$ cat src/rtl/b2_mux_3_1_rr_arbiter_pkg.sv
// Shared definitions for the 2-bit 3:1 mux round-robin arbiter.
//   - state_e      : arbiter FSM state encoding (IDLE / GRANT)
//   - SEL_D*       : mux select codes for the three data words
//   - IDLE_SEL_DEF : default select code driven while no grant is active
//   - DATA_W       : width of each requester data word
//   - onehot3()    : select index to one-hot grant vector
package mux_arb_pkg;

  typedef enum logic {
    IDLE  = 1'b0,
    GRANT = 1'b1
  } state_e;

  localparam int          DATA_W       = 2;
  localparam logic [1:0]  SEL_D0       = 2'b00;
  localparam logic [1:0]  SEL_D1       = 2'b01;
  localparam logic [1:0]  SEL_D2       = 2'b10;
  localparam logic [1:0]  IDLE_SEL_DEF = 2'b11;

  // Index 3 has no requester, so it maps to an empty grant.
  function automatic logic [2:0] onehot3(input logic [1:0] idx);
    logic [2:0] oh;
    oh = 3'b000;
    case (idx)
      SEL_D0:  oh = 3'b001;
      SEL_D1:  oh = 3'b010;
      SEL_D2:  oh = 3'b100;
      default: oh = 3'b000;
    endcase
    return oh;
  endfunction

endpackage

$ cat src/rtl/b2_mux_3_1_rr_arbiter_if.sv
// Bus bundle between the requesters and the round-robin mux arbiter.
//   req      : requester i wants the mux (level)
//   d0/d1/d2 : data words of requesters 0/1/2
//   gnt      : one-hot registered grant, zero when idle
//   sel      : registered mux select (owner index or idle code)
//   y        : registered mux output
//   y_valid  : y holds data of a granted cycle
//   busy     : arbiter is in GRANT
// The master modport is the requester side, slave is the arbiter.
interface b2_mux_3_1_rr_arbiter_if;
  import mux_arb_pkg::*;

  logic [2:0]        req;
  logic [DATA_W-1:0] d0;
  logic [DATA_W-1:0] d1;
  logic [DATA_W-1:0] d2;
  logic [2:0]        gnt;
  logic [1:0]        sel;
  logic [DATA_W-1:0] y;
  logic              y_valid;
  logic              busy;

  modport master (
    output req, d0, d1, d2,
    input  gnt, sel, y, y_valid, busy
  );

  modport slave (
    input  req, d0, d1, d2,
    output gnt, sel, y, y_valid, busy
  );

endinterface

$ cat src/rtl/b2_mux_3_1_correct.sv
// Combinational 2-bit 3:1 mux used as the select datapath of the arbiter.
//   d0_i/d1_i/d2_i : data inputs
//   sel_i          : 00 -> d0, 01 -> d1, 10 -> d2, 11 -> zero
//   y_o            : selected word
module b2_mux_3_1_correct
  import mux_arb_pkg::*;
(
  input  logic [DATA_W-1:0] d0_i,
  input  logic [DATA_W-1:0] d1_i,
  input  logic [DATA_W-1:0] d2_i,
  input  logic [1:0]        sel_i,
  output logic [DATA_W-1:0] y_o
);

  always_comb begin
    y_o = '0;
    case (sel_i)
      SEL_D0:  y_o = d0_i;
      SEL_D1:  y_o = d1_i;
      SEL_D2:  y_o = d2_i;
      default: y_o = '0;
    endcase
  end

endmodule

$ cat src/rtl/b2_mux_3_1_rr_arbiter.sv
// Round-robin arbiter and sequencer for the shared 2-bit 3:1 mux.
// Three requesters compete; one is granted at a time for at most MAX_HOLD
// consecutive cycles, the mux select follows the owner, and the selected
// word is registered as y together with a valid strobe.
//   clk    : rising-edge clock
//   rst_n  : asynchronous active-low reset
//   bus    : slave side of the arbiter bus (req, d0..d2 in; gnt, sel, y,
//            y_valid, busy out)
// Parameters:
//   MAX_HOLD : max consecutive grant cycles per tenure (1..15)
//   IDLE_SEL : select code driven while no grant is active
module b2_mux_3_1_rr_arbiter
  import mux_arb_pkg::*;
#(
  parameter int         MAX_HOLD = 4,
  parameter logic [1:0] IDLE_SEL = IDLE_SEL_DEF
) (
  input  logic                    clk,
  input  logic                    rst_n,
  b2_mux_3_1_rr_arbiter_if.slave  bus
);

  localparam logic [3:0] MAX_HOLD_C = 4'(MAX_HOLD);

  // Round-robin search: last+1, last+2, last (mod 3). Result is
  // {found, index}; the previous owner is considered last so it only
  // wins again when nobody else is asking.
  function automatic logic [2:0] rr_pick(input logic [2:0] r,
                                         input logic [1:0] last);
    logic       found;
    logic [1:0] idx;
    int         cand;
    found = 1'b0;
    idx   = 2'b00;
    for (int k = 1; k <= 3; k++) begin
      cand = (int'(last) + k) % 3;
      if (!found && r[cand]) begin
        found = 1'b1;
        idx   = 2'(cand);
      end
    end
    return {found, idx};
  endfunction

  state_e            state_q, state_d;
  logic [1:0]        sel_q, sel_d;
  logic [2:0]        gnt_q, gnt_d;
  logic [3:0]        hold_q, hold_d;
  logic [1:0]        last_q, last_d;
  logic [DATA_W-1:0] y_q, y_d;
  logic              y_valid_q, y_valid_d;

  logic [2:0]        pick_idle;
  logic [2:0]        pick_rel;
  logic              owner_keeps;
  logic [DATA_W-1:0] mux_y;

  // While in GRANT, sel_q is the owner index, so it doubles as the owner
  // register and as the "last" used for the re-pick at release.
  assign pick_idle   = rr_pick(bus.req, last_q);
  assign pick_rel    = rr_pick(bus.req, sel_q);
  assign owner_keeps = bus.req[sel_q] && (hold_q < MAX_HOLD_C);

  always_comb begin
    state_d = state_q;
    sel_d   = sel_q;
    gnt_d   = gnt_q;
    hold_d  = hold_q;
    last_d  = last_q;
    case (state_q)
      IDLE: begin
        if (pick_idle[2]) begin
          state_d = GRANT;
          sel_d   = pick_idle[1:0];
          gnt_d   = onehot3(pick_idle[1:0]);
          hold_d  = 4'd1;
        end
      end
      GRANT: begin
        if (owner_keeps) begin
          hold_d = hold_q + 4'd1;
        end else begin
          last_d = sel_q;
          if (pick_rel[2]) begin
            // Back-to-back handover, or re-grant of a lone requester.
            sel_d  = pick_rel[1:0];
            gnt_d  = onehot3(pick_rel[1:0]);
            hold_d = 4'd1;
          end else begin
            state_d = IDLE;
            sel_d   = IDLE_SEL;
            gnt_d   = 3'b000;
            hold_d  = 4'd0;
          end
        end
      end
      default: begin
        state_d = IDLE;
        sel_d   = IDLE_SEL;
        gnt_d   = 3'b000;
        hold_d  = 4'd0;
      end
    endcase
  end

  b2_mux_3_1_correct u_mux (
    .d0_i  (bus.d0),
    .d1_i  (bus.d1),
    .d2_i  (bus.d2),
    .sel_i (sel_q),
    .y_o   (mux_y)
  );

  // y captures the word selected during a granted cycle, so it lags sel
  // by one cycle and simply holds while the arbiter is idle.
  assign y_d       = (state_q == GRANT) ? mux_y : y_q;
  assign y_valid_d = (state_q == GRANT);

  always_ff @(posedge clk or negedge rst_n) begin
    if (!rst_n) begin
      state_q   <= IDLE;
      sel_q     <= IDLE_SEL;
      gnt_q     <= 3'b000;
      hold_q    <= 4'd0;
      last_q    <= SEL_D2;
      y_q       <= '0;
      y_valid_q <= 1'b0;
    end else begin
      state_q   <= state_d;
      sel_q     <= sel_d;
      gnt_q     <= gnt_d;
      hold_q    <= hold_d;
      last_q    <= last_d;
      y_q       <= y_d;
      y_valid_q <= y_valid_d;
    end
  end

  assign bus.gnt     = gnt_q;
  assign bus.sel     = sel_q;
  assign bus.y       = y_q;
  assign bus.y_valid = y_valid_q;
  assign bus.busy    = (state_q == GRANT);

endmodule

$ cat src/flat_wrapper.sv
// flat-port wrapper written by rule: the top's interface ports become plain ports
module b2_mux_3_1_rr_arbiter_flat import mux_arb_pkg::*;
#(
  parameter int         MAX_HOLD = 4,
  parameter logic [1:0] IDLE_SEL = IDLE_SEL_DEF
)
  (clk, rst_n, bus_req, bus_d0, bus_d1, bus_d2, bus_gnt, bus_sel, bus_y, bus_y_valid, bus_busy);
  b2_mux_3_1_rr_arbiter_if bus_i ();
  input  logic clk;
  input  logic rst_n;
  input wire logic [$bits(bus_i.req)-1:0] bus_req;
  input wire logic [$bits(bus_i.d0)-1:0] bus_d0;
  input wire logic [$bits(bus_i.d1)-1:0] bus_d1;
  input wire logic [$bits(bus_i.d2)-1:0] bus_d2;
  output wire logic [$bits(bus_i.gnt)-1:0] bus_gnt;
  output wire logic [$bits(bus_i.sel)-1:0] bus_sel;
  output wire logic [$bits(bus_i.y)-1:0] bus_y;
  output wire logic [$bits(bus_i.y_valid)-1:0] bus_y_valid;
  output wire logic [$bits(bus_i.busy)-1:0] bus_busy;
  assign bus_i.req = bus_req;
  assign bus_i.d0 = bus_d0;
  assign bus_i.d1 = bus_d1;
  assign bus_i.d2 = bus_d2;
  assign bus_gnt = bus_i.gnt;
  assign bus_sel = bus_i.sel;
  assign bus_y = bus_i.y;
  assign bus_y_valid = bus_i.y_valid;
  assign bus_busy = bus_i.busy;
  b2_mux_3_1_rr_arbiter #(.MAX_HOLD(MAX_HOLD), .IDLE_SEL(IDLE_SEL)) u_core (.clk(clk), .rst_n(rst_n), .bus(bus_i));
endmodule
$ cat config.mk
export PLATFORM = asap7
export DESIGN_NAME = b2_mux_3_1_rr_arbiter_flat
export DESIGN_NICKNAME = d
export VERILOG_FILES = /design/src/rtl/b2_mux_3_1_rr_arbiter_pkg.sv /design/src/rtl/b2_mux_3_1_rr_arbiter_if.sv /design/src/rtl/b2_mux_3_1_correct.sv /design/src/rtl/b2_mux_3_1_rr_arbiter.sv /design/src/flat_wrapper.sv
export SDC_FILE = /design/constraint.sdc
export NUM_CORES = 1
export LEC_CHECK = 0
export ABC_AREA = 1
export BUFFER_PORTS_ARGS = -buffer_cell BUFx2_ASAP7_75t_R
export CAP_MARGIN = 5
export CORE_MARGIN = 1.2
export CORE_UTILIZATION = 55
export CORNER = BC
export DETAILED_ROUTE_END_ITERATION = 10
export GPL_TIMING_DRIVEN = 0
export PLACE_DENSITY = 0.8
export SYNTH_ARGS = -nofsm -noshare
export SYNTH_HDL_FRONTEND = slang
export SYNTH_SLANG_ARGS = --single-unit
export TNS_END_PERCENT = 5
$ cat constraint.sdc
# times in ps, capacitances in fF
create_clock -name clk -period 260 [get_ports clk]
set_input_delay 26 -clock clk [delete_from_list [all_inputs] [get_ports clk]]
set_output_delay 26 -clock clk [all_outputs]
set_load 2 [all_outputs]
---- Word-level counts from Yosys, hierarchy flattened ----
Cells that the tools add are included.
word-level totals
  bits in registers ....................... 15
  input bits .............................. 11
  output and inout bits ................... 9
  word-level logic and storage cells ...... 103
operators by class
  add/sub/neg operators ................... 7
  div/mod/pow operators ................... 6
  order comparisons ....................... 8
  equal/unequal tests ..................... 8
  multiplexer cells ....................... 51
  bitwise operators ....................... 2
  reduce and logical (&&, ||, !) cells .... 14
operator list
  cell                     number
  $lt A32 B4 Y1 const B    6
  $mod A32 B3 Y32 const B  6
  $mux W1                  23
  $mux W2                  9
  $pmux W3 S3              2
  $bmux W1 S2              7
  $add A2 B2 Y3 const B    4
  $mux W3                  3
  $mux W4                  2
  $pmux W4 S2              1
  $add A2 B1 Y3 const B    2
  $eq A2 B1 Y1 const B     3
  $eq A2 B2 Y1 const B     3
  $logic_not A2 Y1         3
  $pmux W2 S3              1
  $pmux W3 S2              1
  $logic_and A1 B1 Y1      5
  $add A4 B1 Y4 const B    1
  $logic_not A1 Y1         4
  $lt A4 B3 Y1 const B     1
  $pmux W2 S2              1
  $reduce_and A2 Y1        2
  $lt A2 B3 Y1 const B     1
  $ne A2 B1 Y1 const B     1
  other kinds (3)          4

---- Logic depth before layout (Yosys ltp) ----
Gate-level depths: netlist of the first run.
  word-level depth ........................ 17
  gate-level depth with buffers ........... 11
  mapped depth without buffers ............ 10

---- Hierarchy ----
A second synthesis of the first run with hierarchy kept.
second synthesis, totals
  cells, all modules ...................... 134
  area total of the unflattened synthesis .. 17.438 µm²
by module, submodules not included
  module                 times used  cells each  area each (µm²)  seq. area each (µm²)
  b2_mux_3_1_rr_arbiter  1           123         16.038           5.307
  b2_mux_3_1_correct     1           11          1.400            0.000

---- Least setup slack after synthesis of the first run ----
No wires, ideal clock.
  path type ............................... reg-to-reg
  from .................................... reg u_core.sel_q[0], in the netlist u_core.bus.sel[0]
  to ...................................... reg u_core.gnt_q[0], in the netlist u_core.bus.gnt[0]
  arrival ................................. 182.8 ps
  data required time ...................... 253.7 ps
  setup slack ............................. 70.9 ps
  stages on the path, launching flop included .. 10
  path buffers ............................ 1
  clock period less this slack ............ 189.1 ps
  cell sequence ........................... DFFASRHQNx1 > BUFx4f > AND2x2 > OAI21x1 > AOI21x1 > NAND2x2 > AND2x4 > OAI21x1 > NAND2x1 > AOI21x1
between the ends
  longest elaborated chain between the ends .. 17
ends and longest elaborated chain
  what                                         line                             source
  start, declared                              b2_mux_3_1_rr_arbiter.sv:46      logic [1:0] sel_q, sel_d;
  start signal, assigned                       b2_mux_3_1_rr_arbiter.sv:130     sel_q <= sel_d;
  $add A2 B1 Y3                                b2_mux_3_1_rr_arbiter.sv:36      cand = (int'(last) + k) % 3;
  $mod A32 B3 Y32                              b2_mux_3_1_rr_arbiter.sv:36
  $bmux W1 S2                                  b2_mux_3_1_rr_arbiter.sv:37      if (!found && r[cand]) begin
  $mux W1 (not written as such) (2 in series)  b2_mux_3_1_rr_arbiter.sv:37
  $mux W1                                      b2_mux_3_1_rr_arbiter.sv:37
  $logic_not A1 Y1                             b2_mux_3_1_rr_arbiter.sv:37
  $logic_and A1 B1 Y1                          b2_mux_3_1_rr_arbiter.sv:37
  $mux W1                                      b2_mux_3_1_rr_arbiter.sv:37
  $logic_not A1 Y1                             b2_mux_3_1_rr_arbiter.sv:37
  $logic_and A1 B1 Y1                          b2_mux_3_1_rr_arbiter.sv:37
  $mux W2                                      b2_mux_3_1_rr_arbiter.sv:37
  $eq A2 B2 Y1, or another cell as far along   b2_mux_3_1_rr_arbiter_pkg.sv:24  case (idx)
  $pmux W3 S3                                  b2_mux_3_1_rr_arbiter_pkg.sv:24
  $mux W3                                      b2_mux_3_1_rr_arbiter.sv:84      if (pick_rel[2]) begin
  $mux W3                                      b2_mux_3_1_rr_arbiter.sv:80      if (owner_keeps) begin
  $pmux W3 S2                                  b2_mux_3_1_rr_arbiter.sv:70      case (state_q)
  end signal, assigned                         b2_mux_3_1_rr_arbiter.sv:131     gnt_q <= gnt_d;
  end, declared                                b2_mux_3_1_rr_arbiter.sv:47      logic [2:0] gnt_q, gnt_d;
Parallel ways exist; a longest one is shown, timed or not. The select of a mux whose other input is x is not followed.
A chain may end at the register's enable or synchronous reset.

---- Final worst setup path of the first run ----
Ends and elaborated chain as after synthesis.

==> results.toml, run 1 <==
[cts]
clkSinkCount = 14
cts_tree = "done"
cts_setup_buffers = 0
cts_buffers = 3
cts_resized = 0
path_clk_slew_ps = 17
htreeDepth = 1
cts_root_buffer = "BUFx2"
hold_buffers = 1
clk_latency_ps = 30
cts.path.max_buffers = 2

[global_route]
grt_pass1_wl_um = 435
grt_max_degree = 15
grt_pass1_vias = 1098
grt.overflow.total = 0
track_usage_pct = 5.60

[worst_setup_path]
slowest_delay_ps = 52
endpoint = "u_core.bus.gnt[0]"
cp-startpoint = "u_core.bus.sel[0]"
required_ps = 288
arrival_ps = 230
r2r-end = "u_core.bus.gnt[0]"
critical_path_class = "reg -> reg"
worstPathMaxFanout = 10
critPathTopFamily = "simple AND/OR/NAND/NOR gates"
path_buf_inv = 1
r2r.worst_path.cells = 9
path_depth = 9
slowest_stage = "DFFASRHQNx1"
reg2reg_from = "u_core.bus.sel[0]"
r2r_slack_ps = 57
cp-start-kind = "flop"
end_kind = "flop"
crit_chain = "BUFx4f > AND2x2 > OAI21x1 > AOI21x1 > NAND2x2 > AND2x4 > OAI21x1 > NAND2x1 > AOI21x1"

[sta]
clock.fmax_ghz = 4.93
clock_skew_ps = 2.01
hold_violations = 0
slew_viol_final = 0
rsz0062_at_grt = "false"
setup_tns_ps = 0
holdWs_ps = 9.97
worst_slack_ps = 57.1
period_minus_slack_ps = 203
finalSetupViolCount = 0
maxSlewHeadroom_pct = 84.5
worst-slew-pin-transition_ps = 49.7
post-route-period-util_pct = 78.0

[route]
ant_nets = 0
remaining_drc_errors = 0
drt_first_iter_violations = 37
wl_um = 256
first_pass_iters = 2
wl_per_cell_um = 1.31
wl_m2_um = 84
via_per_inst = 5.79
num_vias = 1134
wl_m4_um = 28
wl_m3_um = 131
top_layer = "M5"

[placement]
pre_cts_slack_ps = 60.1
port_buffers = 17
dp_hpwl_um = 211
gp_congestion = 0.463

[power_and_ir_drop]
peakVddDrop_mv = 16.7
leakage_uw = 0.00987
powerDensity_nw_per_um2 = 31900

[synth]
yosys.area.top_type = "DFFASRHQNx1"
synth_cell_types = 33
yosysWarnings = 1
async_flop_share_pct = 100
netlist_area_um2 = 16.2
ys_ff_latch = 14
synth_top_area_share_pct = 32.8
ys.flop_type = "DFFASRHQNx1"
yosys-top-cells-area = "DFFASRHQNx1 33%, NOR2x1 9.2%, NAND3x1 8.9%"
ys_seq_area_share_pct = 32.8
postSynthCellCount = 124
syn_area_per_cell_um2 = 0.130

[cells_and_area]
finalNetCount = 171
diodes = 0
synthToLayoutAreaGrowth_pct = 19.8
layout-drive-gt1-share_pct = 27.8
fillCellCount = 154

[floorplan]
die_area_um2 = 61.2
die_y_um = 7.82
core_um2 = 27.4
start_util_pct = 59.0
ios = 20
fp-row-count = 19
die_x_um = 7.82

[flow_run]
drv_cap = 0

[status]
status = "complete, no violations"

[worst_hold_path]
hp-class = "in -> async"
## layout by cell type, fill, tap and decap left out, drive strengths merged, types with 4 or more instances in the layout
| master | synthesis | final |
|---|---|---|
| NAND3 | 9 | 9 |
| AND2 | 4 | 4 |
| TIEHI | 1 | 14 |
| NAND2 | 13 | 13 |
| INV | 25 | 25 |
| DFFASRHQN | 14 | 14 |
| AO21 | 4 | 4 |
| BUF | 5 | 26 |
| NOR2 | 17 | 17 |
| AOI21 | 5 | 5 |
| OAI22 | 4 | 4 |
| OAI21 | 6 | 6 |
## report_power, final
group          internal, µW  leakage (µW)  switching [µW]  total (µW)
clock                  15.7      0.000130            24.0        39.6
sequential              127       0.00163            29.3         156
combinational           179       0.00811             244         423
total                   322       0.00987             297         619
## worst register-to-register path, delay by kind of cell, from the launching register on
| kind | cells | stage delay (ps) |
|---|---|---|
| and+or+nand+nor | 4 | 74 |
| DFF | 1 | 52 |
| AOI/OAI and AO/OA | 4 | 51 |
| buffers and inverters | 1 | 24 |
## cell usage after synthesis (2+ instances only)
cell / count
INVx1: 21
NAND2x2: 3
OAI22x1: 4
AND2x2: 3
OR5x1: 3
DFFASRHQNx1: 14
XOR2x2: 2
OAI21x1: 6
OA22x2: 2
NAND3x1: 9
AO21x1: 4
AOI21x1: 5
AND3x1: 2
INVx2: 2
NAND2x1: 10
NOR2x1: 17
## metal layers
metal / global-route usage (%) / up-vias
M7: 0 / -
M3: 12.1 / 73
M4: 1.65 / 17
M5: 2.40 / 0
M1: - / 454
M2: 11.1 / 590
M6: 0 / 0
## per-stage QoR
stage	total power, µW	instance area, µm²	instances	utilization, %
global route	646	19.4	196	70.7
finish	619	19.4	196	70.7
CTS	623	19.4	196	70.7
detailed placement	583	19.1	192	69.6
floorplan	529	16.7	137	-
global placement	578	19.1	192	69.6
## kinds of logic after synthesis
| family | share of synthesized area [%] |
|---|---|
| AOI/OAI and AO/OA | 16.2 |
| xor gates and xnor gates | 2.98 |
| buffers and inverters | 12.0 |
| DFF | 32.8 |
| other | 0.271 |
| and+or+nand+nor | 35.7 |
## layout make-up
type                       count  area (µm²)  share of cell area, %
buffer                         5       0.685                   3.54
clock buffer                   3       0.219                   1.13
inverter                      25        1.25                   6.47
multi-input combinational     79        8.88                   45.8
sequential                    14        5.31                   27.4
tap                           38        1.11                   5.72
tie                           14       0.612                   3.16
timing repair buffer          18        1.31                   6.77
## sequential cells by signal (all words and copies together), names as in the netlist
register	flops
u_core.hold_q	3
u_core.bus.busy	1
u_core.last_q	2
u_core.bus.sel	2
u_core.bus.y	2
u_core.bus.gnt	3
u_core.bus.y_valid	1
## worst min path at each step
stage                                   end  slack [ps]
after global placement    u_core.bus.gnt[0]          31
after CTS                 u_core.bus.gnt[0]          10
after global routing      u_core.bus.gnt[0]           9
final                     u_core.bus.gnt[1]          10
after detailed placement  u_core.bus.gnt[0]          31
after floorplan           u_core.bus.sel[0]         0.2
(Power assumes the default switching activity.)
==> inputs of run 2 (changes only) <==
ABC_AREA = 0   (was 1)
CORE_UTILIZATION = 49   (was 55)
PLACE_DENSITY = 0.77   (was 0.8)
clock period = 180 ps   (was 260 ps; I/O delays follow)
==> run 2 against run 1 <==
- the flow now finishes with violations (setup timing)
- worst setup slack got worse by 58 ps
- core utilization is 2.3 points lower
- total power increased by 18%
- clock power grew 120%
- largest cell class unchanged
- combinational power is 1% higher
- via count down 14%
- design area down 12%
- first-iteration DRC count is 22% lower
- sequential share of layout area increased by 3.7 points
- synthesized cell count decreased by 26%
- clock skew grew 0.48 ps
==> results.toml, run 2 <==
[route]
first_pass_iters = 3
remaining_drc_errors = 0
ant_nets = 0
wl_um = 245
num_vias = 976
via_per_inst = 5.81
wl_per_cell_um = 1.46
drt_first_iter_violations = 29

[synth]
async_flop_share_pct = 100
ys_seq_area_share_pct = 40.1
ys.flop_type = "DFFASRHQNx1"
ys_ff_latch = 14
synth_common_cells = "14 x DFFASRHQNx1, 11 x INVx1, 9 x AO21x1"
synth_cell_types = 33
yosysWarnings = 1
synthMostInstantiatedCell = "DFFASRHQNx1"
yosys-top-cells-area = "DFFASRHQNx1 40%, AO21x1 6.0%, AO221x1 5.5%"
netlist_area_um2 = 13.2
postSynthCellCount = 92
yosys.area.top_type = "DFFASRHQNx1"
synth_top_area_share_pct = 40.1
syn_area_per_cell_um2 = 0.144

[placement]
port_buffers = 18
gp_congestion = 0.459
placed_cells = 159
pre_cts_slack_ps = -2.90
dp_hpwl_um = 190

[sta]
finalSetupViolCount = 2
setup_tns_ps = -1.01
maxSlewHeadroom_pct = 84.3
post-route-period-util_pct = 100
rsz0062_at_grt = "true"
hold_violations = 0
worst-slew-pin-transition_ps = 50.3
worst_slack_ps = -0.562
clock_skew_ps = 2.49
clock.fmax_ghz = 5.54
slew_viol_final = 0
period_minus_slack_ps = 181

[worst_setup_path]
critical_path_class = "reg -> reg"
required_ps = 200
worstPathMaxFanout = 7
end_kind = "flop"
cp-startpoint = "u_core.bus.sel[0]"
r2r-end = "u_core.bus.gnt[1]"
r2r_slack_ps = -0.6
arrival_ps = 200
cp-start-kind = "flop"
reg2reg_from = "u_core.bus.sel[0]"
endpoint = "u_core.bus.gnt[1]"
r2r.worst_path.cells = 6

[cts]
clkSinkCount = 14
htreeDepth = 1
clk_latency_ps = 32
path_clk_slew_ps = 19
cts_buffers = 3
cts.path.max_buffers = 2
cts_root_buffer = "BUFx2"
cts_tree = "done"

[floorplan]
die_area_um2 = 57.7
start_util_pct = 53.0
ios = 20
fp-row-count = 18
die_y_um = 7.59
die_x_um = 7.59
core_um2 = 24.9

[cells_and_area]
synthToLayoutAreaGrowth_pct = 28.9
layout_common_cells = "23 x BUFx2, 14 x DFFASRHQNx1, 14 x TIEHIx1"
fillCellCount = 144
layout-drive-gt1-share_pct = 45.5
final_cells = 168
diodes = 0
seq_area_um2 = 5.31
utilization_pct = 68.4
layout_commonest_cell = "BUFx2"
finalNetCount = 144
multi_input_area_um2 = 6.71

[power_and_ir_drop]
leakage_uw = 0.00809
p_total_uw = 731
intPower_uw = 455
power.share.combinational_pct = 58.7
p_switching_uw = 276
clkPwrFrac_pct = 11.9
powerDensity_nw_per_um2 = 42900
peakVddDrop_mv = 14.2
sw_frac_of_total_pct = 37.7
p_seq_share_pct = 29.4

[status]
violations = "setup timing"
status = "finished, violations left"

[global_route]
grt_pass1_vias = 949
grt.overflow.total = 0
track_usage_pct = 5.45
grt_max_degree = 15
grt_pass1_wl_um = 410

[flow_run]
drv_cap = 0

[worst_hold_path]
hp-class = "in -> async"
run 2: cells by family after synthesis:
logic type,count (synthesis),share of synthesized area (%)
xor+xnor,1,1.21
simple gates,22,16.0
buf+inv,19,8.93
compound gates,35,33.4
other cells,1,0.331
flops,14,40.1
run 2: per-layer routing:
metal	vias to the layer above	GRT usage, %	routed length, µm
M7	-	0	0
M6	0	0	0
M5	0	2.55	17
M4	17	1.64	17
M3	46	11.0	123
M2	523	11.5	88
M1	390	-	-
run 2: timing repair:
action / 4_1_cts / 5_1_grt
gates resized for setup: 0 / 1
hold endpoints to repair: 14 / 0
hold buffers: 1 / 0
pin swaps: 2 / 2
setup buffers: 1 / 3
setup endpoints to repair: 3 / 4
run 2: power groups by stage:
stage               clock network [µW]  registers, µW  logic, µW
floorplan                            0            215        332
global placement                     0            218        394
detailed placement                   0            219        398
CTS                               88.3            215        412
global route                      90.7            217        451
finish                            86.8            215        429
run 2: worst min path at each step:
| stage | slack [ps] | end | cells past startpoint | from |
|---|---|---|---|---|
| after floorplan | -8 | u_core.bus.sel[0] | 0 | rst_n |
| after CTS | 1 | u_core.bus.gnt[0] | 2 | rst_n |
| after global placement | 24 | u_core.bus.gnt[0] | 1 | rst_n |
| after detailed placement | 24 | u_core.bus.gnt[0] | 1 | rst_n |
| after global routing | 1 | u_core.bus.gnt[0] | 2 | rst_n |
| final | 1 | u_core.bus.gnt[0] | 2 | rst_n |
run 2: stage by stage:
| step | hold WS (ps) | cell area (µm²) |
|---|---|---|
| 4_1_cts | 1.24 | 16.8 |
| 2_1_floorplan | -7.79 | 13.8 |
| 3_5_place_dp | 23.9 | 16.2 |
| 6_report | 1.03 | 17.0 |
| 5_1_grt | 1.45 | 17.0 |
| 3_3_place_gp | 23.6 | 16.2 |
run 2: layout make-up:
type / instances / area share [%]
multi-input cells: 58 / 39.3
flip-flops and latches: 14 / 31.1
repair buffers: 23 / 10.5
well taps: 36 / 6.16
inverters: 15 / 4.28
tie cells: 14 / 3.59
plain buffers: 4 / 2.65
clock buffers: 4 / 2.31
run 2: worst max-delay path, stage by stage (launching register included):
cell,delay (ps)
DFFASRHQNx1,44
BUFx6f,18
AND2x4,16
AO21x2,20
AO221x2,33
AO21x2,24
OAI22x1,11
==> inputs of run 3 (changes only) <==
CORE_ASPECT_RATIO = 1.25   (was default)
REMOVE_ABC_BUFFERS = 1   (was default)
==> run 3 against run 2 <==
- the run now ends clean
- final cell count grew 4.2%
- die area rose by 0.29%
- clock skew shrank 0.56 ps
- total power is 2.1% lower
- global-route usage shrank 0.065 points
- clock power fell by 32%
- core utilization grew 1.6 points
- clock-buffer cell count is 1 lower
- largest cell class unchanged
- fmax rose by 2.1%
- flip-flop and latch count is the same
- critical endpoint is now u_core.bus.sel[0]
- non-clock buffer count rose by 4
- sequential share of layout area fell by 0.52 points
==> results.toml, run 3 (synthesis gave the netlist of run 2 again) <==
[status]
status = "complete, no violations"

[worst_setup_path]
arrival_ps = 196
worstPathMaxFanout = 5
cp-startpoint = "u_core.bus.sel[0]"
end_kind = "flop"
cp-start-kind = "flop"
path_buf_inv = 1
required_ps = 199
crit_chain = "BUFx6f > AND2x4 > AO21x2 > AO221x2 > AO21x2 > OAI22x1"
slowest_stage = "DFFASRHQNx1"
critPathMostFrequentCell = "AO21x2"
critPathTopFamily = "compound AO/OA/AOI/OAI gates"
reg2reg_from = "u_core.bus.sel[0]"
critical_path_class = "reg -> reg"
path_depth = 6
r2r.worst_path.cells = 6
slowest_delay_ps = 44

[sta]
hold_violations = 0
clock_skew_ps = 1.92
holdWs_ps = 0.650
worst-slew-pin-transition_ps = 48.3
rsz0062_at_grt = "false"
period_minus_slack_ps = 177
finalSetupViolCount = 0
maxSlewHeadroom_pct = 84.9
slew_viol_final = 0
post-route-period-util_pct = 98.3
clock.fmax_ghz = 5.65

[floorplan]
core_um2 = 24.8
fp-row-count = 20
die_y_um = 8.21
start_util_pct = 53.4
ios = 20
die_area_um2 = 57.8
die_x_um = 7.05

[power_and_ir_drop]
p_switching_uw = 276
powerDensity_nw_per_um2 = 41200
peakVddDrop_mv = 14.7
p_total_uw = 715
leakage_uw = 0.00827
intPower_uw = 439
p_seq_share_pct = 30.5
power.share.combinational_pct = 61.3
sw_frac_of_total_pct = 38.6
clkPwrFrac_pct = 8.2

[route]
top_layer = "M5"
wl_m2_um = 80
ant_nets = 0
first_pass_iters = 2
drt_first_iter_violations = 30
num_vias = 1039
wl_m4_um = 23
wl_um = 251
via_per_inst = 5.94
wl_per_cell_um = 1.43
remaining_drc_errors = 0
wl_m3_um = 126

[cts]
cts.path.max_buffers = 2
htreeDepth = 1
cts_buffers = 3
cts_tree = "done"
clkSinkCount = 14
path_clk_slew_ps = 18
clk_latency_ps = 31
cts_root_buffer = "BUFx2"

[cells_and_area]
utilization_pct = 69.9
fin_area_um2 = 17.3
layout-drive-gt1-share_pct = 46.7
layout_commonest_cell = "BUFx2"
final_cells = 175
fillCellCount = 151
finalNetCount = 148
diodes = 0
synthToLayoutAreaGrowth_pct = 31.1
layout_common_cells = "23 x BUFx2, 14 x DFFASRHQNx1, 14 x TIEHIx1"

[global_route]
grt.overflow.total = 0
grt_pass1_wl_um = 396
grt_pass1_vias = 959
grt_max_degree = 15
track_usage_pct = 5.39

[placement]
placed_cells = 160
port_buffers = 19
gp_congestion = 0.472
dp_hpwl_um = 187
dpl-instance-area_um2 = 15.9

[flow_run]
drv_cap = 0

[worst_hold_path]
hp-class = "in -> async"
run 3: per-stage QoR:
step	setup WS, ps	setup TNS (ps)
6_report	3.13	0
3_3_place_gp	-19.7	-58.7
2_1_floorplan	-10.7	-20.3
5_1_grt	0.144	0
4_1_cts	1.72	0
3_5_place_dp	-21.0	-62.2
run 3: worst register-to-register path: stages (launching register included):
cell and delay [ps]:
DFFASRHQNx1 44, BUFx6f 17, AND2x4 16, AO21x2 20, AO221x2 33, AO21x2 24
OAI22x1 12
run 3: layout make-up:
| cell class | instances | area [µm²] | area share (%) |
|---|---|---|---|
| Multi-Input combinational cell | 58 | 6.71 | 38.7 |
| Sequential cell | 14 | 5.31 | 30.6 |
| Timing Repair Buffer | 31 | 2.60 | 15.0 |
| Tap cell | 40 | 1.17 | 6.73 |
| Inverter | 15 | 0.729 | 4.21 |
| Tie cell | 14 | 0.612 | 3.53 |
| Clock buffer | 3 | 0.219 | 1.26 |
run 3: power groups by stage:
stage	clock (µW)	combinational (µW)	sequential [µW]
finish	58.6	438	218
global route	61.3	460	220
CTS	58.7	422	218
detailed placement	0	356	242
global placement	0	354	240
floorplan	0	293	234
run 3: layer usage:
| metal | track usage [%] | vias up |
|---|---|---|
| M1 | - | 397 |
| M2 | 9.96 | 551 |
| M3 | 11.4 | 72 |
| M4 | 1.36 | 19 |
| M5 | 3.62 | 0 |
| M6 | 0 | 0 |
| M7 | 0 | - |
run 3: worst paths after layout:
check | to | slack [ps]
worst max-delay path | u_core.bus.sel[0] | 3
worst min-delay path | u_core.bus.gnt[1] | 0.6
worst max register to register | u_core.bus.sel[0] | 3
worst min register to register | u_core.bus.gnt[1] | 39
max in group asynchronous | u_core.bus.sel[1] | 151
min in group clk | u_core.bus.y[0] | 13
run 3: repair_timing:
item                       in CTS  in global routing
gates resized for setup         0                  1
pin swaps                       1                  3
setup endpoints to repair       8                  2
hold endpoints to repair       14                  0
setup buffers                   8                  3
hold buffers                    1                  0
